This run uses the ASAP7 PDK with modified .lib files. The gates' delay, capacitance and power values were changed, so the results differ from those of the original ASAP7. The other PDK files (.lef, .gds, wire RC) are unchanged.

[src/rtl/lif_pkg.sv]
// Shared widths, state encoding and sizing helpers for the LIF neuron and its
// synapse accumulator.
package lif_pkg;

    localparam int LIF_N_SYN = 4;
    localparam int LIF_V_W   = 12;
    localparam int LIF_W_W   = 8;
    localparam int LIF_TAU_W = 3;
    localparam int LIF_REF_W = 4;

    typedef enum logic {
        ST_INTEGRATE  = 1'b0,
        ST_REFRACTORY = 1'b1
    } lif_state_e;

    // Width that holds N_SYN weights of W_W bits added together without overflow.
    function automatic int sum_width(input int n_syn, input int w_w);
        return w_w + $clog2(n_syn);
    endfunction

endpackage

[src/rtl/syn_accumulator.sv]
// Combinational weighted sum of the active synapse events.
module syn_accumulator
    import lif_pkg::*;
#(
    parameter int N_SYN = LIF_N_SYN,
    parameter int W_W   = LIF_W_W
) (
    input  logic [N_SYN-1:0]                    syn,
    input  logic [N_SYN*W_W-1:0]                weight,
    output logic [sum_width(N_SYN, W_W)-1:0]    sum
);

    localparam int S_W = sum_width(N_SYN, W_W);

    always_comb begin
        sum = '0;
        for (int i = 0; i < N_SYN; i++) begin
            if (syn[i]) begin
                sum = sum + S_W'(weight[i*W_W +: W_W]);
            end
        end
    end

endmodule

[src/rtl/lif_neuron.sv]
// Leaky integrate-and-fire neuron: saturating integration of weighted synapse
// events, shift-based leak, threshold spike, reset potential and refractory hold.
//
//   state         | meaning
//   --------------+------------------------------------------------------------
//   ST_INTEGRATE  | leak + integrate each enabled edge, spike on threshold
//   ST_REFRACTORY | V frozen, inputs ignored, down-counter runs to terminal 1
module lif_neuron
    import lif_pkg::*;
#(
    parameter int N_SYN = LIF_N_SYN,
    parameter int V_W   = LIF_V_W,
    parameter int W_W   = LIF_W_W,
    parameter int TAU_W = LIF_TAU_W,
    parameter int REF_W = LIF_REF_W
) (
    input  logic                  clk,
    input  logic                  rst,
    input  logic                  en,
    input  logic [N_SYN-1:0]      syn,
    input  logic [N_SYN*W_W-1:0]  weight,
    input  logic [TAU_W-1:0]      tau_shift,
    input  logic [V_W-1:0]        threshold,
    input  logic [V_W-1:0]        v_reset,
    input  logic [REF_W-1:0]      refrac_len,
    output logic                  spike,
    output logic [V_W-1:0]        V,
    output logic                  refractory
);

    localparam int S_W = sum_width(N_SYN, W_W);
    localparam int C_W = V_W + $clog2(N_SYN) + 1;
    localparam logic [C_W-1:0] C_MAX = C_W'({V_W{1'b1}});

    lif_state_e       state_q, state_d;
    logic [V_W-1:0]   v_q, v_d;
    logic [REF_W-1:0] cnt_q, cnt_d;
    logic             spike_q, spike_d;

    logic [S_W-1:0]   syn_sum;
    logic [V_W-1:0]   leak;
    logic [C_W-1:0]   cand_full;
    logic [V_W-1:0]   cand;
    logic             fire;

    syn_accumulator #(
        .N_SYN (N_SYN),
        .W_W   (W_W)
    ) u_syn_acc (
        .syn    (syn),
        .weight (weight),
        .sum    (syn_sum)
    );

    // leak never exceeds v_q, so the subtraction cannot underflow
    assign leak      = v_q >> tau_shift;
    assign cand_full = C_W'(v_q) - C_W'(leak) + C_W'(syn_sum);
    assign cand      = (cand_full > C_MAX) ? {V_W{1'b1}} : cand_full[V_W-1:0];
    assign fire      = (cand >= threshold);

    always_ff @(posedge clk or negedge rst) begin
        if (!rst) begin
            state_q <= ST_INTEGRATE;
            v_q     <= '0;
            cnt_q   <= '0;
            spike_q <= 1'b0;
        end else begin
            state_q <= state_d;
            v_q     <= v_d;
            cnt_q   <= cnt_d;
            spike_q <= spike_d;
        end
    end

    always_comb begin
        state_d = state_q;
        v_d     = v_q;
        cnt_d   = cnt_q;
        spike_d = 1'b0;
        if (en) begin
            case (state_q)
                ST_INTEGRATE: begin
                    if (fire) begin
                        spike_d = 1'b1;
                        v_d     = v_reset;
                        if (refrac_len != '0) begin
                            state_d = ST_REFRACTORY;
                            cnt_d   = refrac_len;
                        end
                    end else begin
                        v_d = cand;
                    end
                end
                ST_REFRACTORY: begin
                    cnt_d = cnt_q - REF_W'(1);
                    // terminal count; <= also recovers from a stray zero count
                    if (cnt_q <= REF_W'(1)) begin
                        state_d = ST_INTEGRATE;
                        cnt_d   = '0;
                    end
                end
                default: begin
                    state_d = ST_INTEGRATE;
                    cnt_d   = '0;
                end
            endcase
        end
    end

    assign spike      = spike_q;
    assign V          = v_q;
    assign refractory = (state_q == ST_REFRACTORY);

endmodule
[config.mk]
export PLATFORM = asap7
export DESIGN_NAME = lif_neuron
export DESIGN_NICKNAME = d
export VERILOG_FILES = /design/src/rtl/lif_pkg.sv /design/src/rtl/syn_accumulator.sv /design/src/rtl/lif_neuron.sv
export SDC_FILE = /design/constraint.sdc
export NUM_CORES = 1
export LEC_CHECK = 0
export BUFFER_PORTS_ARGS = -buffer_cell BUFx2_ASAP7_75t_R
export CAP_MARGIN = 0
export CORE_MARGIN = 2.5
export CORE_UTILIZATION = 50
export CORNER = TC
export CTS_BUF_LIST = BUFx2_ASAP7_75t_R
export CTS_CLUSTER_DIAMETER = 20
export DETAILED_ROUTE_END_ITERATION = 8
export PLACE_DENSITY = 0.72
export SLEW_MARGIN = 20
export SYNTH_ARGS = -nofsm -noshare
export SYNTH_HDL_FRONTEND = slang
export SYNTH_SLANG_ARGS = --single-unit
export TC_NLDM_LIB_FILES = /design/modified/asap7sc7p5t_AO_RVT_TT_nldm_211120.lib /design/modified/asap7sc7p5t_INVBUF_RVT_TT_nldm_220122.lib /design/modified/asap7sc7p5t_OA_RVT_TT_nldm_211120.lib /design/modified/asap7sc7p5t_SIMPLE_RVT_TT_nldm_211120.lib /design/modified/asap7sc7p5t_SEQ_RVT_TT_nldm_220123.lib
[constraint.sdc]
# times in ps, capacitances in fF
create_clock -name clk -period 3100 [get_ports clk]
set_clock_uncertainty 5 [all_clocks]
set_input_delay 155 -clock clk [delete_from_list [all_inputs] [get_ports clk]]
set_output_delay 155 -clock clk [all_outputs]
set_load 10 [all_outputs]
[asap7_excerpts/config.mk]
# Some lines of asap7/config.mk
# A value set with ?= is a default, which the design's own settings replace.
export DONT_USE_CELLS          = *x1p*_ASAP7* *xp*_ASAP7*
export DONT_USE_CELLS          += SDF* ICG*
export PLACE_DENSITY ?= 0.60
export MIN_ROUTING_LAYER       ?= M2
export MIN_CLK_ROUTING_LAYER   ?= M4
export MAX_ROUTING_LAYER       ?= M7
[asap7_excerpts/tech.lef]
# Some lines of asap7/lef/asap7_tech_1x_201209.lef
LAYER M1
  TYPE ROUTING ;
  DIRECTION VERTICAL ;
  PITCH 0.036 ;
  WIDTH 0.018 ;
END M1
LAYER M2
  TYPE ROUTING ;
  DIRECTION HORIZONTAL ;
  WIDTH 0.018 ;
  PITCH 0.045 0.036 ;
END M2
LAYER M3
  TYPE ROUTING ;
  DIRECTION VERTICAL ;
  PITCH 0.036 ;
  WIDTH 0.018 ;
END M3
LAYER M4
  TYPE ROUTING ;
  DIRECTION HORIZONTAL ;
  PITCH 0.048 ;
  WIDTH 0.024 ;
END M4
LAYER M5
  TYPE ROUTING ;
  DIRECTION VERTICAL ;
  PITCH 0.048 ;
  WIDTH 0.024 ;
END M5
LAYER M6
  TYPE ROUTING ;
  DIRECTION HORIZONTAL ;
  PITCH 0.064 ;
  WIDTH 0.032 ;
END M6
LAYER M7
  TYPE ROUTING ;
  DIRECTION VERTICAL ;
  PITCH 0.064 ;
  WIDTH 0.032 ;
  TYPE ROUTING ;
  DIRECTION VERTICAL ;
END M7
# Some lines of asap7/lef/asap7sc7p5t_28_R_1x_220121a.lef
SITE asap7sc7p5t
  CLASS CORE ;
  SIZE 0.054 BY 0.270 ;
END asap7sc7p5t
[asap7_excerpts/setRC.tcl]
# Some lines of asap7/setRC.tcl
# Resistance in kohm and capacitance in fF, per um of wire. Final timing uses extracted values instead.
set_layer_rc -layer M2 -resistance 4.62311E-02 -capacitance 1.84542E-01
set_layer_rc -layer M3 -resistance 3.63251E-02 -capacitance 1.53955E-01
set_layer_rc -layer M4 -resistance 2.03083E-02 -capacitance 1.89434E-01
set_layer_rc -layer M5 -resistance 1.93005E-02 -capacitance 1.71593E-01
set_layer_rc -layer M6 -resistance 1.18619E-02 -capacitance 1.76146E-01
set_layer_rc -layer M7 -resistance 1.25311E-02 -capacitance 1.47030E-01
set_wire_rc -signal -resistance 3.23151E-02 -capacitance 1.73323E-01
set_wire_rc -clock -resistance 5.13971E-02 -capacitance 1.44549E-01
[asap7_excerpts/modified/cells.lib]
/* modified .lib: these are not the original PDK's values */
/* Excerpt of the modified library that the flow read. It holds, for a selection of cell families,
   the type with the most instances after synthesis. Some cells of the worst setup path after layout
   are included. Delay tables are given for some arcs of that path, cut to the rows and columns near
   its slews and loads. Of an arc's conditions, only those that set its delay on the path are kept.
   Further tables are examples, with their first few index points only. Units and nominal
   conditions, the same in each file, are given once. Everything else is left out. */
/* /design/modified/asap7sc7p5t_AO_RVT_TT_nldm_211120.lib (modified) */
library (asap7sc7p5t_AO_RVT_TT_nldm_211120) {
  delay_model : table_lookup;
  capacitive_load_unit (1,ff);
  leakage_power_unit : "1pW";
  time_unit : "1ps";
  voltage_unit : "1V";
  nom_voltage : 0.7;
  lu_table_template (delay_template_7x7_x1) {
    variable_1 : input_net_transition;
    variable_2 : total_output_net_capacitance;
  }
  cell (AO21x1_ASAP7_75t_R) {
    area : 0.08748;
    leakage_power () {
      value : 150.453;
    }
    pin (Y) {
      direction : output;
      function : "(A1 * A2) + (B)";
      timing () {
        related_pin : "A2";
        timing_sense : positive_unate;
        timing_type : combinational;
        cell_fall (delay_template_7x7_x1) {
          index_1 ("40, 80");
          index_2 ("2.88, 5.76");
          values ( \
            "58.9061, 74.4224", \
            "70.1648, 85.9941" \
          );
        }
      }
    }
    pin (A1) {
      direction : input;
      capacitance : 0.511543;
    }
    pin (A2) {
      direction : input;
      capacitance : 0.524418;
    }
    pin (B) {
      direction : input;
      capacitance : 0.525078;
    }
  }
}
/* /design/modified/asap7sc7p5t_INVBUF_RVT_TT_nldm_220122.lib (modified) */
library (asap7sc7p5t_INVBUF_RVT_TT_nldm_211120) {
  lu_table_template (delay_template_7x7_x1) {
    variable_1 : input_net_transition;
    variable_2 : total_output_net_capacitance;
  }
  cell (BUFx2_ASAP7_75t_R) {
    area : 0.0729;
    leakage_power () {
      value : 360.165;
    }
    pin (Y) {
      direction : output;
      function : "A";
      timing () {
        related_pin : "A";
        timing_sense : positive_unate;
        timing_type : combinational;
        cell_rise (delay_template_7x7_x1) {
          index_1 ("5, 10, 20");
          index_2 ("11.52, 23.04, 46.08");
          values ( \
            "39.6426, 63.4118, 110.839", \
            "41.4839, 65.2269, 112.66", \
            "44.7615, 68.5536, 115.987" \
          );
        }
      }
    }
    pin (A) {
      direction : input;
      capacitance : 0.496879;
    }
  }
  cell (INVx1_ASAP7_75t_R) {
    area : 0.04374;
    leakage_power () {
      value : 106.922;
    }
    pin (Y) {
      direction : output;
      function : "!A";
      timing () {
        related_pin : "A";
        timing_sense : negative_unate;
        timing_type : combinational;
        cell_fall (delay_template_7x7_x1) {
          index_1 ("10, 20");
          index_2 ("0.72, 1.44, 2.88");
          values ( \
            "9.71841, 12.8011, 18.6944", \
            "12.7337, 16.8516, 23.1861" \
          );
        }
      }
    }
    pin (A) {
      direction : input;
      capacitance : 0.626127;
    }
  }
}
/* /design/modified/asap7sc7p5t_OA_RVT_TT_nldm_211120.lib (modified) */
library (asap7sc7p5t_OA_RVT_TT_nldm_211120) {
  lu_table_template (delay_template_7x7_x1) {
    variable_1 : input_net_transition;
    variable_2 : total_output_net_capacitance;
  }
  cell (OA21x2_ASAP7_75t_R) {
    area : 0.10206;
    leakage_power () {
      value : 339.64;
    }
    pin (Y) {
      direction : output;
      function : "(A1 * B) + (A2 * B)";
    }
    pin (A1) {
      direction : input;
      capacitance : 0.515856;
    }
    pin (A2) {
      direction : input;
      capacitance : 0.543949;
    }
    pin (B) {
      direction : input;
      capacitance : 0.532568;
    }
  }
  cell (OA31x2_ASAP7_75t_R) {
    area : 0.2187;
    pin (Y) {
      direction : output;
      function : "(A1 * B1) + (A2 * B1) + (A3 * B1)";
      timing () {
        related_pin : "B1";
        timing_sense : positive_unate;
        timing_type : combinational;
        when : "(A1 * !A2 * !A3)";
        cell_fall (delay_template_7x7_x1) {
          index_1 ("10, 20");
          index_2 ("1.44, 2.88, 5.76");
          values ( \
            "48.4149, 55.5348, 66.5927", \
            "54.9273, 62.0225, 73.0874" \
          );
        }
      }
    }
    pin (A1) {
      direction : input;
      capacitance : 0.820033;
    }
    pin (A2) {
      direction : input;
      capacitance : 0.824275;
    }
    pin (A3) {
      direction : input;
      capacitance : 0.989185;
    }
    pin (B1) {
      direction : input;
      capacitance : 0.466674;
    }
  }
}
/* /design/modified/asap7sc7p5t_SIMPLE_RVT_TT_nldm_211120.lib (modified) */
library (asap7sc7p5t_SIMPLE_RVT_TT_nldm_211120) {
  lu_table_template (delay_template_7x7_x1) {
    variable_1 : input_net_transition;
    variable_2 : total_output_net_capacitance;
  }
  power_lut_template (power_template_7x7_x1) {
    variable_1 : input_transition_time;
    variable_2 : total_output_net_capacitance;
  }
  cell (AND2x2_ASAP7_75t_R) {
    area : 0.08748;
    leakage_power () {
      value : 236.662;
    }
    pin (Y) {
      direction : output;
      function : "(A * B)";
    }
    pin (A) {
      direction : input;
      capacitance : 0.517159;
    }
    pin (B) {
      direction : input;
      capacitance : 0.563165;
    }
  }
  cell (AND3x1_ASAP7_75t_R) {
    area : 0.08748;
    pin (Y) {
      direction : output;
      function : "(A * B * C)";
      timing () {
        related_pin : "A";
        timing_sense : positive_unate;
        timing_type : combinational;
        cell_rise (delay_template_7x7_x1) {
          index_1 ("20, 40, 80");
          index_2 ("0.72, 1.44");
          values ( \
            "35.7092, 40.805", \
            "42.3851, 47.6339", \
            "51.412, 56.6714" \
          );
        }
      }
    }
    pin (A) {
      direction : input;
      capacitance : 0.631038;
    }
    pin (B) {
      direction : input;
      capacitance : 0.591726;
    }
    pin (C) {
      direction : input;
      capacitance : 0.59095;
    }
  }
  cell (FAx1_ASAP7_75t_R) {
    area : 0.20412;
    leakage_power () {
      value : 354.356;
    }
    pin (CON) {
      direction : output;
      function : "(!A * !B) + (!A * !CI) + (!B * !CI)";
      internal_power () {
        related_pin : "CI";
        when : "(!A * B)";
        rise_power (power_template_7x7_x1) {
          index_1 ("5, 10, 20");
          index_2 ("0.72, 1.44");
          values ( \
            "0.246471, 0.247428", \
            "0.244728, 0.24557", \
            "0.239408, 0.241963" \
          );
        }
      }
    }
    pin (SN) {
      direction : output;
      function : "(A * B * !CI) + (A * !B * CI) + (!A * B * CI) + (!A * !B * !CI)";
      timing () {
        related_pin : "CON";
        timing_sense : negative_unate;
        timing_type : combinational_rise;
        when : "(!A * !B * CI)";
        cell_rise (delay_template_7x7_x1) {
          index_1 ("40, 80, 160");
          index_2 ("0.72, 1.44");
          values ( \
            "39.7467, 49.9616", \
            "52.4754, 66.8074", \
            "69.6891, 88.766" \
          );
        }
      }
    }
    pin (A) {
      direction : input;
      capacitance : 2.24716;
    }
    pin (B) {
      direction : input;
      capacitance : 2.45595;
    }
    pin (CI) {
      direction : input;
      capacitance : 1.83819;
    }
  }
  cell (NAND2x1_ASAP7_75t_R) {
    area : 0.08748;
    leakage_power () {
      value : 199.806;
    }
    pin (Y) {
      direction : output;
      function : "(!A) + (!B)";
      timing () {
        related_pin : "A";
        timing_sense : negative_unate;
        timing_type : combinational;
        cell_rise (delay_template_7x7_x1) {
          index_1 ("5, 10, 20");
          index_2 ("0.72, 1.44");
          values ( \
            "11.7261, 15.0757", \
            "13.6645, 17.124", \
            "17.7983, 21.1926" \
          );
        }
      }
    }
    pin (A) {
      direction : input;
      capacitance : 0.960478;
    }
    pin (B) {
      direction : input;
      capacitance : 0.960621;
    }
  }
  cell (NOR2x1_ASAP7_75t_R) {
    area : 0.08748;
    leakage_power () {
      value : 116.529;
    }
    pin (Y) {
      direction : output;
      function : "(!A * !B)";
      timing () {
        related_pin : "A";
        timing_sense : negative_unate;
        timing_type : combinational;
        cell_rise (delay_template_7x7_x1) {
          index_1 ("5, 10, 20");
          index_2 ("0.72, 1.44, 2.88");
          values ( \
            "11.1104, 14.469, 21.0856", \
            "12.9104, 16.2955, 22.9465", \
            "15.7682, 19.535, 26.2217" \
          );
        }
      }
    }
    pin (A) {
      direction : input;
      capacitance : 1.26171;
    }
    pin (B) {
      direction : input;
      capacitance : 1.28165;
    }
  }
  cell (OR3x1_ASAP7_75t_R) {
    area : 0.08748;
    leakage_power () {
      value : 117.556;
    }
    pin (Y) {
      direction : output;
      function : "(A) + (B) + (C)";
      timing () {
        related_pin : "A";
        timing_sense : positive_unate;
        timing_type : combinational;
        cell_fall (delay_template_7x7_x1) {
          index_1 ("40, 80, 160");
          index_2 ("5.76, 11.52, 23.04");
          values ( \
            "77.0773, 103.929, 156.372", \
            "89.4095, 116.481, 169", \
            "106.185, 133.806, 186.577" \
          );
        }
      }
    }
    pin (A) {
      direction : input;
      capacitance : 0.514613;
    }
    pin (B) {
      direction : input;
      capacitance : 0.481164;
    }
    pin (C) {
      direction : input;
      capacitance : 0.481413;
    }
  }
  cell (TIEHIx1_ASAP7_75t_R) {
    area : 0.04374;
    leakage_power () {
      value : 1.14865;
    }
    pin (H) {
      direction : output;
      function : "1";
    }
  }
  cell (XNOR2x2_ASAP7_75t_R) {
    area : 0.16038;
    leakage_power () {
      value : 584.246;
    }
    pin (Y) {
      direction : output;
      function : "(A * B) + (!A * !B)";
      timing () {
        related_pin : "B";
        timing_sense : negative_unate;
        timing_type : combinational;
        when : "!A";
        cell_rise (delay_template_7x7_x1) {
          index_1 ("10, 20");
          index_2 ("1.44, 2.88");
          values ( \
            "41.6324, 46.2249", \
            "45.8111, 50.4384" \
          );
        }
      }
      internal_power () {
        related_pin : "B";
        when : "!A";
        rise_power (power_template_7x7_x1) {
          index_1 ("5, 10");
          index_2 ("1.44, 2.88, 5.76");
          values ( \
            "0.827578, 0.840824, 0.85384", \
            "0.820887, 0.833584, 0.846124" \
          );
        }
      }
    }
    pin (A) {
      direction : input;
      capacitance : 0.992108;
    }
    pin (B) {
      direction : input;
      capacitance : 0.959155;
    }
  }
}
/* /design/modified/asap7sc7p5t_SEQ_RVT_TT_nldm_220123.lib (modified) */
library (asap7sc7p5t_SEQ_RVT_TT_nldm_220123) {
  lu_table_template (delay_template_7x7) {
    variable_1 : input_net_transition;
    variable_2 : total_output_net_capacitance;
  }
  power_lut_template (passive_power_template_7x1) {
    variable_1 : input_transition_time;
  }
  cell (DFFASRHQNx1_ASAP7_75t_R) {
    area : 0.37908;
    leakage_power () {
      value : 389.549;
    }
    pin (QN) {
      direction : output;
      function : "IQN";
      timing () {
        related_pin : "CLK";
        timing_sense : non_unate;
        timing_type : rising_edge;
        cell_rise (delay_template_7x7) {
          index_1 ("5, 10, 20");
          index_2 ("0.72, 1.44, 2.88");
          values ( \
            "56.9275, 62.6846, 72.1518", \
            "58.8419, 64.5971, 74.0707", \
            "62.5664, 68.3408, 77.8042" \
          );
        }
      }
    }
    pin (CLK) {
      direction : input;
      capacitance : 0.449012;
      internal_power () {
        when : "(!D * !RESETN * !SETN * !QN)";
        rise_power (passive_power_template_7x1) {
          index_1 ("5, 10");
          values ( \
            "0.437903, 0.433137" \
          );
        }
      }
    }
    pin (D) {
      direction : input;
      capacitance : 0.544829;
    }
    pin (RESETN) {
      direction : input;
      capacitance : 0.717596;
    }
    pin (SETN) {
      direction : input;
      capacitance : 1.04707;
    }
    ff (IQN,IQNN) {
      clear : "!SETN";
      clocked_on : "CLK";
      next_state : "!D";
      preset : "!RESETN";
    }
  }
}
The following results are with the modified .lib, not the original.
Word-level counts from Yosys, hierarchy flattened --
Index checks and enable logic that the tools add are counted. Widths: inputs -> output; s select.
Word-level totals: bits in registers 18, logic and storage cells 37, output and inout port bits 14, bits of input ports 70
Operators by class: order comparisons 3, eq/ne operators 2, reduce and logical (&&, ||, !) cells 3, shift-type cells 1, bitwise operators 1, $add $sub $neg 6, multiplexer cells 17
Operator list (number):
- $mux 10 | 3
- $mux 12 | 2
- $add 10x8->10 | 2
- $gt 15x12->1 const B | 1
- $add 13x11->14 | 1
- $sub 12x12->13 | 1
- $ge 12x12->1 | 1
- $mux 4 | 3
- $shr 12x3->12 | 1
- $add 8x8->9 | 1
- $mux 8 | 1
- $pmux 4 s2 | 1
- $mux 1 | 6
- $le 4x1->1 const B | 1
- $ne 2x2->1 const B | 2
- $reduce_bool 4->1 | 1
- $sub 4x1->4 const B | 1
- $reduce_and 3->1 | 1
- $pmux 1 s2 | 1
- $reduce_and 2->1 | 1
- $not 1->1 | 1

Logic depth before layout (Yosys ltp) --
word-level depth 14, gate-level depth with buffers 39, depth with buffers taken out 33

Modules after synthesis --
From an unflattened synthesis, not the netlist that was laid out.
Unflattened totals: cells, all modules 709, area total of the unflattened synthesis 80.190 sq um
By module, submodules not included:
- lif_neuron | area an instance 60.478 sq um, sequential area each 6.823 sq um, times used 1, cells an instance 530
- syn_accumulator | area an instance 19.712 sq um, sequential area each 0.000 sq um, times used 1, cells an instance 179

Worst setup path after synthesis --
No wires, ideal clock.
path type input to register, start in syn[0], end reg v_q[9] (netlist: V[9]), data required time 3086.3 ps, slack 1127.6 ps, data arrival time 1958.6 ps, cell stages on the path 33, path buffers 5, setup time 8.7 ps, cell sequence BUFx3 BUFx2 AND3x1 INVx1 FAx1 AO21x1 FAx1 FAx1 FAx1 FAx1 OAI21x1 FAx1 INVx1 AO21x1 OAI21x1 MAJx2 INVx1 FAx1 AND2x2 XNOR2x2 XNOR2x2 AOI221x1 OA211x2 OA33x2 OR2x2 AO32x1 OR4x1 OA211x2 BUFx6f BUFx12f OR3x1 OA211x2 BUFx3
On the way: longest elaborated chain between the ends 12
RTL lines:
- start: declaration | RTL line lif_neuron.sv:20 | input logic [N_SYN-1:0] syn,
- $mux 8 (*) | RTL line syn_accumulator.sv:18 | if (syn[i]) begin
- $add 8x8->9 | RTL line syn_accumulator.sv:19 | sum = sum + S_W'(weight[i*W_W +: W_W]);
- $mux 10 (*) | RTL line syn_accumulator.sv:18
- $add 10x8->10 | RTL line syn_accumulator.sv:19
- $mux 10 (*) | RTL line syn_accumulator.sv:18
- $add 10x8->10 | RTL line syn_accumulator.sv:19
- $mux 10 (*) | RTL line syn_accumulator.sv:18
- $add 13x11->14 (*) | RTL line lif_neuron.sv:57 | assign cand_full = C_W'(v_q) - C_W'(leak) + C_W'(syn_sum);
- $gt 15x12->1 | RTL line lif_neuron.sv:58 | assign cand = (cand_full > C_MAX) ? {V_W{1'b1}} : cand_full[V_W-1:0];
- $mux 12 (*) | RTL line lif_neuron.sv:58
- $ge 12x12->1 | RTL line lif_neuron.sv:59 | assign fire = (cand >= threshold);
- $mux 12 (*) | RTL line lif_neuron.sv:83 | if (fire) begin
- end signal: assignment | RTL line lif_neuron.sv:69 | v_q <= v_d;
- end: declaration | RTL line lif_neuron.sv:36 | logic [V_W-1:0] v_q, v_d;
Every way passes the cells marked *; elsewhere a longest branch is shown, timed or not. A chain may end at the register's enable or synchronous reset.

Worst setup path in the final report --
start in syn[0], end reg v_q[1] (netlist: V[1])
The elaborated chain is that of the path after synthesis.

Use of the excerpt's cells after synthesis --
Instances and area:
- INVx1 | number 68, area 2.974 sq um
- NAND2x1 | number 49, area 4.287 sq um
- OR3x1 | number 39, area 3.412 sq um
- AND2x2 | number 33, area 2.887 sq um
- AO21x1 | number 31, area 2.712 sq um
- OA21x2 | number 29, area 2.960 sq um
- BUFx2 | number 28, area 2.041 sq um
- XNOR2x2 | number 27, area 4.330 sq um
- FAx1 | number 24, area 4.899 sq um
- AND3x1 | number 22, area 1.925 sq um
- DFFASRHQNx1 | number 18, area 6.823 sq um
- NOR2x1 | number 17, area 1.487 sq um
- OA31x2 | number 12, area 2.624 sq um
- TIEHIx1 | number 1, area 0.044 sq um
- types not in the excerpt (28) | number 163, area 20.660 sq um
- total | number 561, area 64.065 sq um

Slew, load and delay along the final worst setup path --
With extracted wires. A load is pins plus wire; the timer also models wire resistance, so a delay can differ from the table's value at that load.
Start of the path: path type input to register, input arrival 155.0 ps
Arcs:
- BUFx2 | pins A -> Y, edge in and out rise -> rise, input wire delay 0.0 ps, input transition 0.1 ps, fanout 17, load 14.36 fF, cell delay 42.6 ps, output arrival 197.6 ps
- AND3x1 | pins A -> Y, edge in and out rise -> rise, input wire delay 1.5 ps, input transition 73.4 ps, fanout 1, load 0.72 fF, cell delay 49.9 ps, output arrival 249.1 ps
- INVx1 | pins A -> Y, edge in and out rise -> fall, input wire delay 0.1 ps, input transition 19.2 ps, fanout 1, load 1.87 fF, cell delay 18.3 ps, output arrival 267.4 ps
- FAx1 | pins CI -> CON, edge in and out fall -> rise, input wire delay 0.1 ps, input transition 21.6 ps, fanout 1, load 0.98 fF, cell delay 47.1 ps, output arrival 314.6 ps
- FAx1 | pins CON -> SN, edge in and out rise -> fall, input wire delay 0.0 ps, input transition 77.0 ps, fanout 1, load 0.60 fF, cell delay 40.9 ps, output arrival 355.5 ps
- AO21x1 | pins A2 -> Y, edge in and out fall -> fall, input wire delay 0.0 ps, input transition 50.7 ps, fanout 2, load 3.30 fF, cell delay 64.1 ps, output arrival 419.6 ps
- FAx1 | pins B -> CON, edge in and out fall -> rise, input wire delay 0.3 ps, input transition 45.5 ps, fanout 1, load 1.91 fF, cell delay 78.2 ps, output arrival 498.1 ps
- FAx1 | pins CI -> CON, edge in and out rise -> fall, input wire delay 0.1 ps, input transition 102.5 ps, fanout 1, load 1.89 fF, cell delay 84.1 ps, output arrival 582.3 ps
- FAx1 | pins CI -> CON, edge in and out fall -> rise, input wire delay 0.1 ps, input transition 100.1 ps, fanout 2, load 2.59 fF, cell delay 113.6 ps, output arrival 696.0 ps
- FAx1 | pins CI -> CON, edge in and out rise -> fall, input wire delay 0.1 ps, input transition 146.7 ps, fanout 2, load 2.62 fF, cell delay 110.5 ps, output arrival 806.6 ps
- FAx1 | pins CON -> SN, edge in and out fall -> rise, input wire delay 0.0 ps, input transition 132.5 ps, fanout 1, load 1.12 fF, cell delay 73.3 ps, output arrival 879.9 ps
- OAI21x1 | pins A2 -> Y, edge in and out rise -> fall, input wire delay 0.1 ps, input transition 118.4 ps, fanout 2, load 3.81 fF, cell delay 61.8 ps, output arrival 941.9 ps
- (+9 left out)
- XNOR2x2 | pins B -> Y, edge in and out fall -> rise, input wire delay 0.1 ps, input transition 19.6 ps, fanout 3, load 2.52 fF, cell delay 49.0 ps, output arrival 1417.8 ps
- AOI221x1 | pins A1 -> Y, edge in and out rise -> fall, input wire delay 0.1 ps, input transition 24.1 ps, fanout 1, load 0.66 fF, cell delay 34.0 ps, output arrival 1451.9 ps
- OA211x2 | pins C -> Y, edge in and out fall -> fall, input wire delay 0.1 ps, input transition 48.7 ps, fanout 4, load 3.74 fF, cell delay 101.1 ps, output arrival 1553.0 ps
- OR3x1 | pins A -> Y, edge in and out fall -> fall, input wire delay 0.4 ps, input transition 41.3 ps, fanout 14, load 9.62 fF, cell delay 94.7 ps, output arrival 1648.1 ps
- AND2x2 | pins A -> Y, edge in and out fall -> fall, input wire delay 1.3 ps, input transition 104.7 ps, fanout 3, load 3.70 fF, cell delay 70.5 ps, output arrival 1719.9 ps
- MAJx2 | pins B -> Y, edge in and out fall -> fall, input wire delay 0.2 ps, input transition 28.1 ps, fanout 1, load 0.52 fF, cell delay 60.8 ps, output arrival 1780.9 ps
- OA31x2 | pins B1 -> Y, edge in and out fall -> fall, input wire delay 0.0 ps, input transition 16.6 ps, fanout 1, load 0.56 fF, cell delay 48.4 ps, output arrival 1829.4 ps
- OA211x2 | pins A1 -> Y, edge in and out fall -> fall, input wire delay 0.0 ps, input transition 17.6 ps, fanout 12, load 10.80 fF, cell delay 92.8 ps, output arrival 1922.3 ps
- BUFx6f | pins A -> Y, edge in and out fall -> fall, input wire delay 0.6 ps, input transition 83.9 ps, fanout 10, load 9.90 fF, cell delay 42.8 ps, output arrival 1965.7 ps
- BUFx6f | pins A -> Y, edge in and out fall -> fall, input wire delay 1.2 ps, input transition 20.6 ps, fanout 13, load 11.83 fF, cell delay 28.0 ps, output arrival 1994.8 ps
- OR3x1 | pins C -> Y, edge in and out fall -> fall, input wire delay 1.7 ps, input transition 20.7 ps, fanout 1, load 0.59 fF, cell delay 42.9 ps, output arrival 2039.4 ps
- OA211x2 | pins B -> Y, edge in and out fall -> fall, input wire delay 0.0 ps, input transition 18.1 ps, fanout 1, load 0.74 fF, cell delay 64.6 ps, output arrival 2104.1 ps
At the end point: data arrival time 2104.1 ps, data required time 3135.3 ps, slack 1031.2 ps

The following results are with the modified .lib, not the original.
==> results.txt <==
run status = finished clean
M2 wire length = 486 um
prevailing post-synth register cell = DFFASRHQNx1_ASAP7_75t_R
effective utilization at floorplan = 0.515
yosys synthesis warning count = 1
Setup crit end kind = flip-flop
grt ovf = 0
critical path's slowest cell = FAx1_ASAP7_75t_R
Netlist cell types = 42
ant diodes = 0
count of nets after finishing = 715
first-pass GRT wire length = 2220 um
unrepaired setup endpoints after global routing = no
max-slew violation count = 0
placed wire-length estimate = 1240 um
data arrival time of the critical path = 2104 ps
total M3 wirelength after detailed routing = 661 um
area growth from synthesis to layout = 8.97%
share of post-route cells with drive strength above 1 = 0.427
Die Height = 16.3 um
maximum number of pins on one net before global-route repair = 34
register bit count reported by yosys = 18
count of antenna-violating nets left after detailed routing = 0
via count of the first global-routing pass = 4643
Crit Reg-Reg Endpoint = V[1]
Max Root-Sink Buffers = 2
H-tree depth reported by CTS = 1
number of clock buffers inserted by TritonCTS = 3
count of endpoints failing hold in the final timing report = 0
share of synthesized registers carrying an async set or reset = 1.00
Achievable Freq = 483 MHz
top fanout value on the critical path = 17
gpl congestion = 0.601
starting DRC count in detailed routing = 119
transition time at the pin with the least slew margin = 171 ps
iteration count of the initial detailed-routing pass = 4
clock slew at the register clock pins of the worst setup and hold paths = 33 ps
worst setup path category = in2reg
Top Ports = 84
residual DRC count = 0
worst min path class = in2async
area of the die = 266 sq um
worst-case headroom to the max-slew limit = 0.465
buffers added on ports = 83
reg2reg setup slack = 1285 ps
number of standard cells in the layout, taps in and fillers out = 702
start of the worst register-to-register path = V[6]
top cell type's share of synthesized area = 0.107
Setup Total Neg Slack = 0 ps
buffers inserted during post-CTS setup optimization = 0
peak supply drop = 1.85 mV
Overall Global Routing Usage = 0.0624
commonest cells after routing, fill and taps aside = BUFx2_ASAP7_75t_R, INVx1_ASAP7_75t_R, NAND2x1_ASAP7_75t_R
buffer cell driving the clock tree root = BUFx2_ASAP7_75t_R
clock latency on the worst-skew pair = 47 ps
dominant delay contributor by cell family on the critical path = adder cells
cells on worst reg2reg path = 30
number of instances resized during post-cts repair = 0
total length of routed M4 wires = 178 um
average wire per standard cell = 2.00 um
die span in x = 16.3 um
Buf/Inv on CP = 6
delay of the slowest critical-path stage = 184 ps
Cell Pwr Density = 3570 nW/um^2
clock tree from TritonCTS = built
area of the mapped netlist = 64.1 sq um
Cell Rows = 41
P_leak = 88.1 nW
cell with the most instances on the worst path = FAx1_ASAP7_75t_R
minimum period implied by the final worst setup slack = 2069 ps
share of synthesized area occupied by flip-flops and latches = 0.107
total of endpoints with negative setup slack in the final report = 0
number of standard cells after synthesis = 561
CP Data Required Time = 3135 ps
Placed Cells = 696
hold buffer count at CTS = 0
Synth area leader = DFFASRHQNx1_ASAP7_75t_R
mean instance size in the synthesized netlist = 0.114 sq um
critical path launch point type = input pin
Core Region = 124 sq um
via density per instance = 7.14
top cells by area in the synthesized netlist = DFFASRHQNx1_ASAP7_75t_R, FAx1_ASAP7_75t_R, XNOR2x2_ASAP7_75t_R
Filler Cells Inserted = 699
most common library cell in the layout ignoring fill and taps = BUFx2_ASAP7_75t_R
total number of vias = 5015
CTS sink cnt = 18
max capacitance violation total = 0
final critical-path share of the clock period = 0.667
DRT Wirelength = 1410 um
state kept, by name, indices dropped and copies added (netlist names):
signal and count:
V 12, cnt_q 4, refractory 1, spike 1
worst max-delay path by stage:
| stage | slack, ps | cells after the start | end | from |
|---|---|---|---|---|
| after floorplan | 1128 | 33 | V[9] | syn[0] |
| final | 1031 | 31 | V[1] | syn[0] |
| after CTS | 1012 | 29 | V[1] | syn[0] |
| after detailed placement | 959 | 29 | V[8] | syn[0] |
| after global routing | 963 | 31 | V[1] | syn[0] |
| after global placement | 1001 | 29 | V[4] | syn[0] |
synthesized netlist by cell type (17+ instances only):
| library cell | instances |
|---|---|
| OA211x2_ASAP7_75t_R | 28 |
| DFFASRHQNx1_ASAP7_75t_R | 18 |
| FAx1_ASAP7_75t_R | 24 |
| AND2x2_ASAP7_75t_R | 33 |
| OR3x1_ASAP7_75t_R | 39 |
| INVx1_ASAP7_75t_R | 68 |
| XNOR2x2_ASAP7_75t_R | 27 |
| NAND2x1_ASAP7_75t_R | 49 |
| BUFx2_ASAP7_75t_R | 28 |
| AND3x1_ASAP7_75t_R | 22 |
| AO21x1_ASAP7_75t_R | 31 |
| OA21x2_ASAP7_75t_R | 29 |
| NOR2x1_ASAP7_75t_R | 17 |
stage by stage:
stage / power [mW] / utilization / hold slack (ps) / cell area [sq um] / setup slack [ps]
floorplan: 0.245 / - / 95.9 / 64.8 / 1128
global placement: 0.237 / 0.557 / 101 / 69.3 / 1001
detailed placement: 0.239 / 0.557 / 102 / 69.3 / 959
CTS: 0.243 / 0.559 / 101 / 69.5 / 1012
global route: 0.258 / 0.561 / 100 / 69.8 / 963
finish: 0.249 / 0.561 / 101 / 69.8 / 1031
cell type report:
cell class / instances / area, sq um / area share
multi-input combinational: 426 / 50.2 / 0.719
tap: 82 / 2.39 / 0.0343
inverter: 69 / 3.03 / 0.0434
timing repair buffer: 85 / 6.34 / 0.0909
clock buffer: 3 / 0.219 / 0.00313
tie: 18 / 0.787 / 0.0113
clock inverter: 1 / 0.0437 / 0.000627
sequential: 18 / 6.82 / 0.0977
routing by layer:
layer	global-route usage	vias up
M7	0	-
M6	0	0
M5	0.0215	2
M4	0.0278	51
M3	0.124	283
M2	0.130	2714
M1	-	1965
power breakdown:
group          total (mW)  leakage (nW)  internal [mW]  switching (mW)
logic               0.219          83.1          0.123          0.0954
registers          0.0263          4.46         0.0202         0.00610
clock network     0.00396         0.594        0.00190         0.00206
total               0.249          88.1          0.145           0.104
logic make-up after synthesis:
kind of cell | after synthesis | share of synthesized area
other | 1 | 0.000683
AND/OR/NAND/NOR | 205 | 0.302
AO/OA/AOI/OAI | 146 | 0.282
adder cells (fa/ha/maj) | 37 | 0.103
XOR/XNOR | 38 | 0.0954
buffers and inverters | 116 | 0.110
flip-flops | 18 | 0.107
(Power assumes the default switching activity.)
